### src/rtl/if_id_skid_stage.sv
// ---------------------------------------------------------------------------
// if_id_skid_stage
//
// IF->ID pipeline stage carrying {PC, instruction} pairs with a valid/ready
// handshake. A main register drives the decode side; a skid register absorbs
// the one beat that fetch may still push after decode stalls. This lets fetch
// work from a registered in_ready. A flush drops everything held and presents
// a NOP bubble. A saturating counter records the stalled output cycles.
//
// Ports
//   clk        in   clock, rising edge
//   rst        in   asynchronous, active-high reset
//   flush      in   synchronous kill of all held entries
//   in_valid   in   fetch presents a beat
//   in_ready   out  stage accepts a beat (registered, state only)
//   in_pc      in   PC of incoming instruction
//   in_instr   in   incoming instruction
//   out_valid  out  decode-side beat valid
//   out_ready  in   decode accepts the beat
//   out_pc     out  PC of held instruction
//   out_instr  out  held instruction, NOP_INSTR when not valid
//   stall_cnt  out  saturating count of out_valid & !out_ready cycles
//   stall_clr  in   synchronous clear of stall_cnt
// ---------------------------------------------------------------------------
module if_id_skid_stage #(
    parameter int                 PC_W      = 16,
    parameter int                 INSTR_W   = 16,
    parameter logic [INSTR_W-1:0] NOP_INSTR = '0,
    parameter int                 CNT_W     = 16
) (
    input  logic               clk,
    input  logic               rst,
    input  logic               flush,
    input  logic               in_valid,
    output logic               in_ready,
    input  logic [PC_W-1:0]    in_pc,
    input  logic [INSTR_W-1:0] in_instr,
    output logic               out_valid,
    input  logic               out_ready,
    output logic [PC_W-1:0]    out_pc,
    output logic [INSTR_W-1:0] out_instr,
    output logic [CNT_W-1:0]   stall_cnt,
    input  logic               stall_clr
);

    // State is encoded by the two valid bits:
    //   EMPTY = !main, FULL = main & !skid, SKID = main & skid
    logic               main_vld_q,   main_vld_d;
    logic               skid_vld_q,   skid_vld_d;
    logic [PC_W-1:0]    main_pc_q,    main_pc_d;
    logic [INSTR_W-1:0] main_instr_q, main_instr_d;
    logic [PC_W-1:0]    skid_pc_q,    skid_pc_d;
    logic [INSTR_W-1:0] skid_instr_q, skid_instr_d;
    logic [CNT_W-1:0]   stall_cnt_q,  stall_cnt_d;

    // Saturating increment: holds at all-ones instead of wrapping.
    function automatic logic [CNT_W-1:0] sat_inc(input logic [CNT_W-1:0] v);
        if (v == {CNT_W{1'b1}}) begin
            return v;
        end
        return v + {{(CNT_W-1){1'b0}}, 1'b1};
    endfunction

    assign in_ready  = ~skid_vld_q;
    assign out_valid = main_vld_q;
    assign out_pc    = main_pc_q;
    assign out_instr = main_instr_q;
    assign stall_cnt = stall_cnt_q;

    always_comb begin
        main_vld_d   = main_vld_q;
        skid_vld_d   = skid_vld_q;
        main_pc_d    = main_pc_q;
        main_instr_d = main_instr_q;
        skid_pc_d    = skid_pc_q;
        skid_instr_d = skid_instr_q;

        if (flush) begin
            // Offered beat is dropped; out_pc keeps its last value.
            main_vld_d   = 1'b0;
            skid_vld_d   = 1'b0;
            main_instr_d = NOP_INSTR;
        end else if (!main_vld_q) begin
            if (in_valid) begin
                main_vld_d   = 1'b1;
                main_pc_d    = in_pc;
                main_instr_d = in_instr;
            end
        end else if (!skid_vld_q) begin
            if (in_valid && out_ready) begin
                main_pc_d    = in_pc;
                main_instr_d = in_instr;
            end else if (out_ready) begin
                main_vld_d   = 1'b0;
                main_instr_d = NOP_INSTR;
            end else if (in_valid) begin
                // Late beat accepted under registered in_ready goes to skid.
                skid_vld_d   = 1'b1;
                skid_pc_d    = in_pc;
                skid_instr_d = in_instr;
            end
        end else begin
            if (out_ready) begin
                skid_vld_d   = 1'b0;
                main_pc_d    = skid_pc_q;
                main_instr_d = skid_instr_q;
            end
        end
    end

    always_comb begin
        stall_cnt_d = stall_cnt_q;
        if (stall_clr) begin
            stall_cnt_d = '0;
        end else if (main_vld_q && !out_ready) begin
            stall_cnt_d = sat_inc(stall_cnt_q);
        end
    end

    always_ff @(posedge clk or posedge rst) begin
        if (rst) begin
            main_vld_q   <= 1'b0;
            skid_vld_q   <= 1'b0;
            main_pc_q    <= '0;
            main_instr_q <= NOP_INSTR;
            stall_cnt_q  <= '0;
        end else begin
            main_vld_q   <= main_vld_d;
            skid_vld_q   <= skid_vld_d;
            main_pc_q    <= main_pc_d;
            main_instr_q <= main_instr_d;
            stall_cnt_q  <= stall_cnt_d;
        end
    end

    // Skid payload is only meaningful while skid_vld_q is set.
    always_ff @(posedge clk) begin
        skid_pc_q    <= skid_pc_d;
        skid_instr_q <= skid_instr_d;
    end

endmodule
### config.mk
export PLATFORM = asap7
export DESIGN_NAME = if_id_skid_stage
export DESIGN_NICKNAME = d
export VERILOG_FILES = /design/src/rtl/if_id_skid_stage.sv
export SDC_FILE = /design/constraint.sdc
export NUM_CORES = 1
export LEC_CHECK = 0
export BUFFER_PORTS_ARGS = -buffer_cell BUFx2_ASAP7_75t_R
export CAP_MARGIN = 15
export CORE_MARGIN = 1
export CORE_UTILIZATION = 40
export CORNER = BC
export DETAILED_ROUTE_END_ITERATION = 7
export GPL_TIMING_DRIVEN = 0
export SLEW_MARGIN = 20
export SYNTH_ARGS = -nofsm -noshare
export SYNTH_HDL_FRONTEND = slang
export SYNTH_SLANG_ARGS = --single-unit
### constraint.sdc
# times in ps, capacitances in fF
create_clock -name clk -period 280 [get_ports clk]
set_input_delay 42 -clock clk [delete_from_list [all_inputs] [get_ports clk]]
set_output_delay 42 -clock clk [all_outputs]
set_load 1 [all_outputs]
==> results of run 1 <==
worst register-to-register path, stage delays in order (launching register included):
cell and delay [ps]:
DFFASRHQNx1 57, OR4x2 47, OR3x1 31, OR5x1 44
OAI21x1 12, AND3x2 21
cells by family after synthesis:
family	Yosys count	share of synthesized area
other	1	0.0007837
xor gates and xnor gates	9	0.02612
DFF	82	0.5068
AOI/OAI and AO/OA	106	0.2113
buffers and inverters	93	0.08568
and+or+nand+nor	102	0.1693
state kept, by name, summed over array words and instances, names as in the netlist:
name / flops
out_valid: 1
skid_instr_q: 16
skid_pc_q: 16
stall_cnt: 16
skid_vld_q: 1
out_instr: 16
out_pc: 16
synthesized netlist by cell type, types with 8 or more instances:
| cell | count | area, um^2 |
|---|---|---|
| BUFx2 | 15 | 1.094 |
| OA211x2 | 17 | 1.983 |
| NAND2x1 | 19 | 1.662 |
| AOI21x1 | 19 | 2.216 |
| NOR2x1 | 37 | 3.237 |
| INVx1 | 71 | 3.106 |
| XNOR2x2 | 8 | 1.283 |
| AO22x1 | 32 | 4.199 |
| DFFASRHQNx1 | 50 | 18.95 |
| DFFHQNx1 | 32 | 9.331 |
| AND2x2 | 11 | 0.9623 |
| OR3x1 | 9 | 0.7873 |
| AO21x1 | 35 | 3.062 |
worst paths after layout:
check / cells past startpoint / to
min in group asynchronous: 2 / out_instr[11]
setup reg to reg: 5 / stall_cnt[12]
hold reg to reg: 1 / out_pc[12]
max in group asynchronous: 3 / stall_cnt[4]
hold / removal: 2 / out_valid
setup / recovery: 5 / stall_cnt[12]
stage by stage:
stage | util | setup WS, ps | cells
global placement | 0.4888 | 62.41 | 615
finish | 0.5035 | 55.19 | 633
floorplan | - | 72.25 | 442
detailed placement | 0.4913 | 61.64 | 616
global route | 0.5035 | 51.64 | 633
CTS | 0.5035 | 56.71 | 633
power breakdown:
group	leakage (uW)	switching, uW	internal [uW]
clock	0.00117	150	122
combinational	0.0219	102	122
sequential	0.0104	51.5	476
total	0.0334	303	719
cell type report:
class | instances | area share
flip-flops and latches | 82 | 0.4110
multi-input cells | 217 | 0.3299
repair buffers | 89 | 0.09788
inverters | 72 | 0.04619
well taps | 86 | 0.03644
tie cells | 50 | 0.03178
plain buffers | 21 | 0.02352
clock buffers | 15 | 0.02225
clock inverters | 1 | 0.001059
layout by cell type, fill, tap and decap left out, types with 5 or more instances in the layout:
master	count
DFFHQNx1	32
DFFASRHQNx1	50
AND3x1	6
AO21x1	35
OR3x1	9
NOR2x1	37
AND2x2	11
BUFx4	9
TIEHIx1	50
BUFx3	6
OA211x2	17
BUFx2	105
AOI21x1	19
XNOR2x2	8
OR5x1	5
AO22x1	32
INVx1	70
NAND2x1	19
per-layer routing:
metal | share of wire | global-route usage | vias to the layer above
M4 | 0.067 | 0.02474 | 61
M5 | 0.060 | 0.03958 | 0
M7 | 0 | 0 | -
M6 | 0 | 0 | 0
M3 | 0.46 | 0.1391 | 185
M1 | - | - | 1536
M2 | 0.41 | 0.1694 | 2205
==> results.json, run 1 <==
{
  "slowest_stage": "DFFASRHQNx1",
  "cts_tree": "built",
  "wl_m2_um": 474,
  "via_count": 3987,
  "drt_iter0_drc": 85,
  "clk_pin_slew_worst_paths_ps": 17,
  "routed_wl_um": 1152,
  "crit_start": "stall_cnt[0]",
  "ys_seq_area_frac": 0.5068,
  "clock_skew_ps": 2.832,
  "postCtsSetupBuffers": 0,
  "required_ps": 314,
  "yosys_warnings": 1,
  "worst_slew_margin_rel": 0.7755,
  "r2r-start": "stall_cnt[0]",
  "clockBufferDepth": 2,
  "ys_types": 30,
  "power_density_nw_per_um2": 14860,
  "path_class": "reg -> reg",
  "netlist_area_um2": 55.81,
  "path_cells": "OR4x2 > OR3x1 > OR5x1 > OAI21x1 > AND3x2",
  "start_util": 0.4084,
  "synth-seq-cells": 82,
  "ant_nets": 0,
  "place_area_um2": 67.14,
  "post-route-min-period_ps": 224.8,
  "io_pins": 88,
  "die_x_um": 13.81,
  "design_area_um2": 68.82,
  "worst_slew_pin_slew_ps": 71.83,
  "outcome": "complete, no violations",
  "nets": 580,
  "hold_viol": 0,
  "grtUsageTotal": 0.07528,
  "portBuffers": 87,
  "min_period_over_period": 0.8029,
  "start_kind": "register",
  "drive_above_1_share": 0.3236,
  "max_stage_delay_ps": 57,
  "die_h_um": 13.81,
  "vias_per_cell": 6.299,
  "postSynthAreaPerCell_um2": 0.1420,
  "wire_per_inst_um": 1.820,
  "wl_m4_um": 77,
  "cts_sinks": 82,
  "critPathBufInv": 0,
  "grt_max_degree": 32,
  "synthArstFlopShare": 0.6098,
  "irDropWorstVdd_uv": 4368,
  "power_uw": 1022,
  "rsz0062_at_grt": "no",
  "diodes": 0,
  "timing.fmax_mhz": 4448,
  "grt_pass1_wl_um": 1851,
  "hold_start": "flush",
  "p_leak_uw": 0.03345,
  "reg2reg_slack_ps": 55,
  "hold_class": "in -> reg",
  "gp_congestion": 0.5133,
  "grt_pass1_vias": 3858,
  "drc": 0,
  "clkLatencyLatePin_ps": 48,
  "dpl.hpwl_um": 836.1,
  "cts_inserted_buffers": 9,
  "area_growth_pct": 23.30,
  "fillCellCount": 761,
  "crit_family": "simple AND/OR/NAND/NOR gates",
  "hold_buffers": 1,
  "syn_inst": 393,
  "hold_ws_ps": 3.753,
  "rows": 43,
  "h-tree-depth": 3,
  "wl_m3_um": 531,
  "fp.dieArea_um2": 190.8,
  "seqCellArea_um2": 28.29,
  "grt_overflow": 0,
  "cts_resized": 0,
  "multi_input_area_um2": 22.70,
  "crit_fanout": 8,
  "crit_path_end_kind": "register",
  "max_cap_viol_count": 0,
  "cp.arrival_ps": 259,
  "coreArea_um2": 136.7,
  "root_buffer": "BUFx4",
  "setup_viol": 0,
  "setup_tns_ps": 0,
  "drv_slew": 0,
  "synthFlopType": "DFFASRHQNx1",
  "firstDrtPassIters": 4
}
(Power assumes the default switching activity.)
==> run 2: changes to the inputs <==
--- a/config.mk
+++ b/config.mk
@@ -5,6 +5,7 @@
 export SDC_FILE = /design/constraint.sdc
 export NUM_CORES = 1
 export LEC_CHECK = 0
+export ABC_AREA = 1
 export BUFFER_PORTS_ARGS = -buffer_cell BUFx2_ASAP7_75t_R
 export CAP_MARGIN = 15
 export CORE_MARGIN = 1
==> constraint.sdc (replaced) <==
# times in ps, capacitances in fF
create_clock -name clk -period 210 [get_ports clk]
set_input_delay 31.5 -clock clk [delete_from_list [all_inputs] [get_ports clk]]
set_output_delay 31.5 -clock clk [all_outputs]
set_load 1 [all_outputs]
==> run 2 against run 1 <==
Compared with the run above: critical path depth is the same; core utilization grew 0.74 points; non-clock buffer count grew 36; first-iteration DRC count shrank 39%; sequential share of layout area shrank 5.7 points; final cell count grew 20%; fmax grew 10%; clock skew shrank 0.15 ps; largest cell class is now multi-input gates; sequential cell count is the same; highest routed layer unchanged; synthesized area grew 14%.
==> results.json, run 2 <==
{
  "postSynthAreaPerCell_um2": 0.1321,
  "cts_inserted_buffers": 9,
  "layout_common_cells": "138 x BUFx2, 77 x INVx1, 63 x NAND2x1",
  "setup_viol": 0,
  "h-tree-depth": 3,
  "setup_tns_ps": 0,
  "cp.arrival_ps": 237,
  "start_kind": "register",
  "drv_slew": 0,
  "ys_seq_area_frac": 0.4442,
  "ys_types": 26,
  "io_pins": 88,
  "drc": 0,
  "p_sw_frac": 0.3024,
  "area_growth_pct": 25.39,
  "synthFlopType": "DFFASRHQNx1",
  "wl_m3_um": 613,
  "portBuffers": 86,
  "hold_ws_ps": 6.386,
  "min_period_over_period": 0.9706,
  "worst_slew_pin_slew_ps": 175.3,
  "slowest_stage": "DFFASRHQNx1",
  "drive_above_1_share": 0.3528,
  "via_count": 4611,
  "die_x_um": 14.62,
  "grtUsageTotal": 0.07703,
  "fp.dieArea_um2": 213.6,
  "die_h_um": 14.62,
  "hold_start": "flush",
  "post-route-min-period_ps": 203.8,
  "p_int_uw": 1059,
  "layout_commonest_cell": "BUFx2",
  "grt_max_degree": 51,
  "synth_top_area_share": 0.2977,
  "cts_tree": "built",
  "yosys.area.top_type": "DFFASRHQNx1",
  "clk_pin_slew_worst_paths_ps": 18,
  "max_cap_viol_count": 0,
  "synth-seq-cells": 82,
  "crit_path_end_kind": "register",
  "gp_congestion": 0.5594,
  "wl_m4_um": 101,
  "cts_sinks": 82,
  "routed_wl_um": 1313,
  "start_util": 0.4074,
  "max_stage_delay_ps": 59,
  "p_leak_uw": 0.04167,
  "coreArea_um2": 156.3,
  "outcome": "complete, no violations",
  "syn_inst": 482,
  "clock_skew_ps": 2.678,
  "yosysMostFrequentCell": "INVx1",
  "yosys-top-cells-count": "81 x INVx1, 65 x NAND2x1, 58 x NOR2x1",
  "hold_class": "in -> reg",
  "dpl.hpwl_um": 950.5,
  "path_class": "reg -> reg",
  "diodes": 0,
  "timing.fmax_mhz": 4906,
  "p_comb_frac": 0.261,
  "drt_iter0_drc": 52,
  "synth.area.top_cells": "DFFASRHQNx1 30%, DFFHQNx1 15%, NAND2x1 8.9%",
  "switching_power_uw": 459.2,
  "hold_viol": 0,
  "p_clk_frac": 0.281,
  "r2r-start": "out_valid",
  "netlist_area_um2": 63.67,
  "nets": 702,
  "root_buffer": "BUFx4",
  "clkLatencyLatePin_ps": 48,
  "pwr-share-seq": 0.459,
  "irDropWorstVdd_uv": 4622,
  "worst_slew_margin_rel": 0.4521,
  "grt_overflow": 0,
  "fillCellCount": 828,
  "wire_per_inst_um": 1.725,
  "firstDrtPassIters": 2,
  "crit_start": "out_valid",
  "grt_pass1_vias": 4457,
  "placedCellCount": 709,
  "vias_per_cell": 6.059,
  "power_density_nw_per_um2": 19020,
  "highest_layer": "M5",
  "stdcell_count": 761,
  "yosys_warnings": 1,
  "path_cells": "NOR2x1 > BUFx2 > BUFx3 > AOI22x1 > OAI22x1",
  "synthArstFlopShare": 0.6098,
  "wl_m2_um": 542,
  "clockBufferDepth": 2,
  "grt_pass1_wl_um": 2118,
  "crit_fanout": 19,
  "rows": 46,
  "ant_nets": 0,
  "required_ps": 244
}
## run 2: cell count changes in the layout (fill, tap and decap cells not counted), moves of 11 or more
| cell | previous run | this run |
|---|---|---|
| OA21x2 | 1 | 50 |
| NAND2x1 | 19 | 63 |
| BUFx2 | 105 | 138 |
| AO22x1 | 32 | 0 |
| NOR2x1 | 37 | 58 |
| OA211x2 | 17 | 0 |
| AOI22x1 | 0 | 16 |
| OAI22x1 | 0 | 16 |
| AND3x1 | 6 | 20 |
| OAI21x1 | 2 | 13 |
## run 2: final timing paths
kind,endpoint,depth (start not counted),slack [ps]
worst min register to register,out_instr[9],1,40
worst max register to register,out_instr[14],5,6
max in group asynchronous,out_instr[1],2,151
min in group asynchronous,out_pc[3],2,18
worst min-delay path,out_valid,3,6
worst max-delay path,out_instr[14],5,6
## run 2: metal layers
layer / GRT usage / up-vias
M1: - / 1847
M2: 0.1772 / 2473
M3: 0.1465 / 232
M4: 0.02326 / 59
M5: 0.03084 / 0
M6: 0 / 0
M7: 0 / -
## run 2: cells by family (layout without fill, tap and decap cells)
| logic type | after synthesis | count (layout) | share of synthesized area |
|---|---|---|---|
| compound gates | 134 | 134 | 0.2400 |
| xor+xnor | 3 | 3 | 0.007557 |
| buf+inv | 107 | 245 | 0.08816 |
| flops | 82 | 82 | 0.4442 |
| other cells | 1 | 50 | 0.0006870 |
| simple gates | 155 | 155 | 0.2194 |
## run 2: per-stage QoR
stage | setup WS, ps | utilization | total power [uW] | area [um^2]
finish | 6.164 | 0.5109 | 1518 | 79.84
global route | -0.09565 | 0.5109 | 1572 | 79.84
CTS | 7.082 | 0.5105 | 1531 | 79.78
detailed placement | -28.10 | 0.4789 | 1090 | 74.84
global placement | -28.03 | 0.4788 | 1087 | 74.82
floorplan | -3.376 | - | 998.0 | 65.87
## run 2: what timing repair did
| item | 4_1_cts | 5_1_grt |
|---|---|---|
| hold buffers | 32 | 0 |
| hold endpoints to repair | 48 | 0 |
| pin swaps | 3 | 0 |
| gates resized for setup | 6 | 1 |
| endpoints found under the setup margin | 30 | 3 |
| setup buffers | 7 | 0 |
| cloned | 0 | 0 |
## run 2: final cells by class
type,count,area [um^2],share of cell area
Buffer,21,1.750,0.02191
Timing Repair Buffer,125,9.390,0.1176
Clock buffer,14,1.764,0.02210
Tie cell,50,2.187,0.02739
Tap cell,92,2.683,0.03360
Sequential cell,82,28.29,0.3543
Multi-Input combinational cell,292,29.86,0.3740
Clock inverter,2,0.1895,0.002374
Inverter,83,3.732,0.04675
## run 2: power by group through the flow
stage          combinational (uW)  clock, uW  sequential [uW]
3_3_place_gp                  375          0              713
4_1_cts                       398        436              697
3_5_place_dp                  377          0              714
5_1_grt                       419        451              703
6_report                      396        426              696
2_1_floorplan                 292          0              706
## run 2: critical path: cells and delay by family, from the launching register on
| kind | cells | cell delay, ps |
|---|---|---|
| compound gates | 2 | 26 |
| buf+inv | 2 | 81 |
| flops | 1 | 59 |
| simple gates | 1 | 17 |
==> run 3: changes to the inputs <==
--- a/config.mk
+++ b/config.mk
@@ -7,12 +7,12 @@
 export LEC_CHECK = 0
 export ABC_AREA = 1
 export BUFFER_PORTS_ARGS = -buffer_cell BUFx2_ASAP7_75t_R
-export CAP_MARGIN = 15
 export CORE_MARGIN = 1
 export CORE_UTILIZATION = 40
 export CORNER = BC
 export DETAILED_ROUTE_END_ITERATION = 7
 export GPL_TIMING_DRIVEN = 0
+export RECOVER_POWER = 25
 export SLEW_MARGIN = 20
 export SYNTH_ARGS = -nofsm -noshare
 export SYNTH_HDL_FRONTEND = slang
==> run 3 against run 2 <==
Compared with the run above: the flow now finishes with violations (max-capacitance violations, max-slew violations); sequential share of layout area barely moved; setup slack did not move; first-iteration DRC count stayed put; die area is the same; critical endpoint unchanged; largest cell class unchanged; largest power group unchanged; highest routed layer unchanged.
==> results.json, run 3 (synthesis gave the netlist of run 2 again) <==
{
  "outcome": "finished, violations left",
  "violations": "max-capacitance violations, max-slew violations",
  "path_class": "reg -> reg",
  "grt_pass1_wl_um": 2118,
  "routed_wl_um": 1313,
  "die_h_um": 14.62,
  "crit_fanout": 19,
  "postLayoutCoreUtil": 0.5108,
  "hold_class": "in -> reg",
  "cts_inserted_buffers": 9,
  "worst_slew_margin_rel": -0.006891,
  "coreArea_um2": 156.3,
  "slowest_stage": "DFFASRHQNx1",
  "clkLatencyLatePin_ps": 48,
  "portBuffers": 86,
  "clk_pin_slew_worst_paths_ps": 18,
  "area_growth_pct": 25.37,
  "drt_iter0_drc": 52,
  "setup_viol": 0,
  "wire_per_inst_um": 1.725,
  "crit_path_end_kind": "register",
  "wl_m3_um": 613,
  "worst_slew_pin_slew_ps": 322.2,
  "nets": 702,
  "cts_sinks": 82,
  "grt_max_degree": 51,
  "gp_congestion": 0.5594,
  "start_util": 0.4074,
  "timing.fmax_mhz": 4906,
  "drv_slew": 13,
  "fp.dieArea_um2": 213.6,
  "grt_pass1_vias": 4457,
  "clock_skew_ps": 2.678,
  "path_cells": "NOR2x1 > BUFx2 > BUFx3 > AOI22x1 > OAI22x1",
  "whs_path_depth": 3,
  "min_period_over_period": 0.9706,
  "max_stage_delay_ps": 59,
  "dpl.hpwl_um": 950.5,
  "crit_family": "buffers and inverters",
  "seqCellArea_um2": 28.29,
  "p_leak_uw": 0.04165,
  "grtUsageTotal": 0.07703,
  "ff2ff_path_depth": 5,
  "via_count": 4611,
  "root_buffer": "BUFx4",
  "fillCellCount": 828,
  "max_cap_viol_count": 1,
  "power_uw": 1519,
  "drc": 0,
  "power_density_nw_per_um2": 19030,
  "die_x_um": 14.62,
  "io_pins": 88,
  "irDropWorstVdd_uv": 4622,
  "crit_cells": 5,
  "wl_m4_um": 101,
  "ant_nets": 0,
  "drive_above_1_share": 0.3513,
  "required_ps": 244,
  "critPathBufInv": 2,
  "grt_overflow": 0,
  "wl_m2_um": 542,
  "place_ws_ps": -28.10,
  "cts_tree": "built",
  "start_kind": "register",
  "setup_ws_ps": 6.164,
  "post-route-min-period_ps": 203.8,
  "layout_commonest_cell": "BUFx2",
  "firstDrtPassIters": 2,
  "cp.arrival_ps": 237,
  "layout_common_cells": "138 x BUFx2, 78 x INVx1, 63 x NAND2x1",
  "hold_viol": 0,
  "clockBufferDepth": 2,
  "h-tree-depth": 3,
  "vias_per_cell": 6.059,
  "diodes": 0,
  "multi_input_area_um2": 29.86,
  "rows": 46
}
## run 3: cell types whose count changed in the layout (fill, tap and decap cells not counted)
cell and change:
INVx1 +1, INVx2 -1
## run 3: final timing paths
kind / startpoint / to / slack [ps]
worst max-delay path: out_valid / out_instr[14] / 6
min in group asynchronous: rst / out_pc[3] / 61
worst min-delay path: flush / out_valid / 6
worst min register to register: out_instr[9] / out_instr[9] / 40
worst max register to register: out_valid / out_instr[14] / 6
max in group asynchronous: rst / out_instr[1] / 92
## run 3: repair_timing
| item | 4_1_cts | 5_1_grt |
|---|---|---|
| setup buffers | 7 | 0 |
| hold buffers | 32 | 0 |
| endpoints found under the hold margin | 48 | 0 |
| pin swaps | 3 | 0 |
| gates resized for setup | 6 | 1 |
| setup endpoints to repair | 30 | 3 |
## run 3: per-stage QoR
stage	std cells	instance area [um^2]	hold WS, ps	setup TNS (ps)
2_1_floorplan	531	65.87	32.47	-30.13
3_3_place_gp	709	74.82	39.10	-560.8
3_5_place_dp	709	74.84	39.18	-556.9
4_1_cts	761	79.78	4.109	0
5_1_grt	761	79.83	3.677	-0.09565
6_report	761	79.83	6.386	0
## run 3: layout make-up
cell class	instances	share of cell area
multi-input cells	292	0.3741
flip-flops and latches	82	0.3543
repair buffers	125	0.1176
inverters	83	0.04658
well taps	92	0.03361
tie cells	50	0.02740
clock buffers	14	0.02210
plain buffers	21	0.02192
clock inverters	2	0.002374
## run 3: power by group
| group | leakage, uW | switching (uW) | total, uW | internal (uW) |
|---|---|---|---|---|
| clock network | 0.00160 | 209 | 426 | 217 |
| logic | 0.0300 | 184 | 396 | 212 |
| registers | 0.0100 | 66.9 | 697 | 630 |
| total | 0.0417 | 459 | 1520 | 1060 |
## run 3: worst reg2reg max path: cells and delay by family (launching register included)
kind	cells	stage delay [ps]
buffers and inverters	2	85
AND/OR/NAND/NOR	1	18
flip-flops	1	59
AO/OA/AOI/OAI	2	28
## run 3: layer usage
metal,vias to the layer above,part of all wire,track usage
M2,2473,0.41,0.1772
M7,-,0,0
M4,59,0.077,0.02326
M1,1847,-,-
M3,232,0.47,0.1465
M6,0,0,0
M5,0,0.042,0.03084
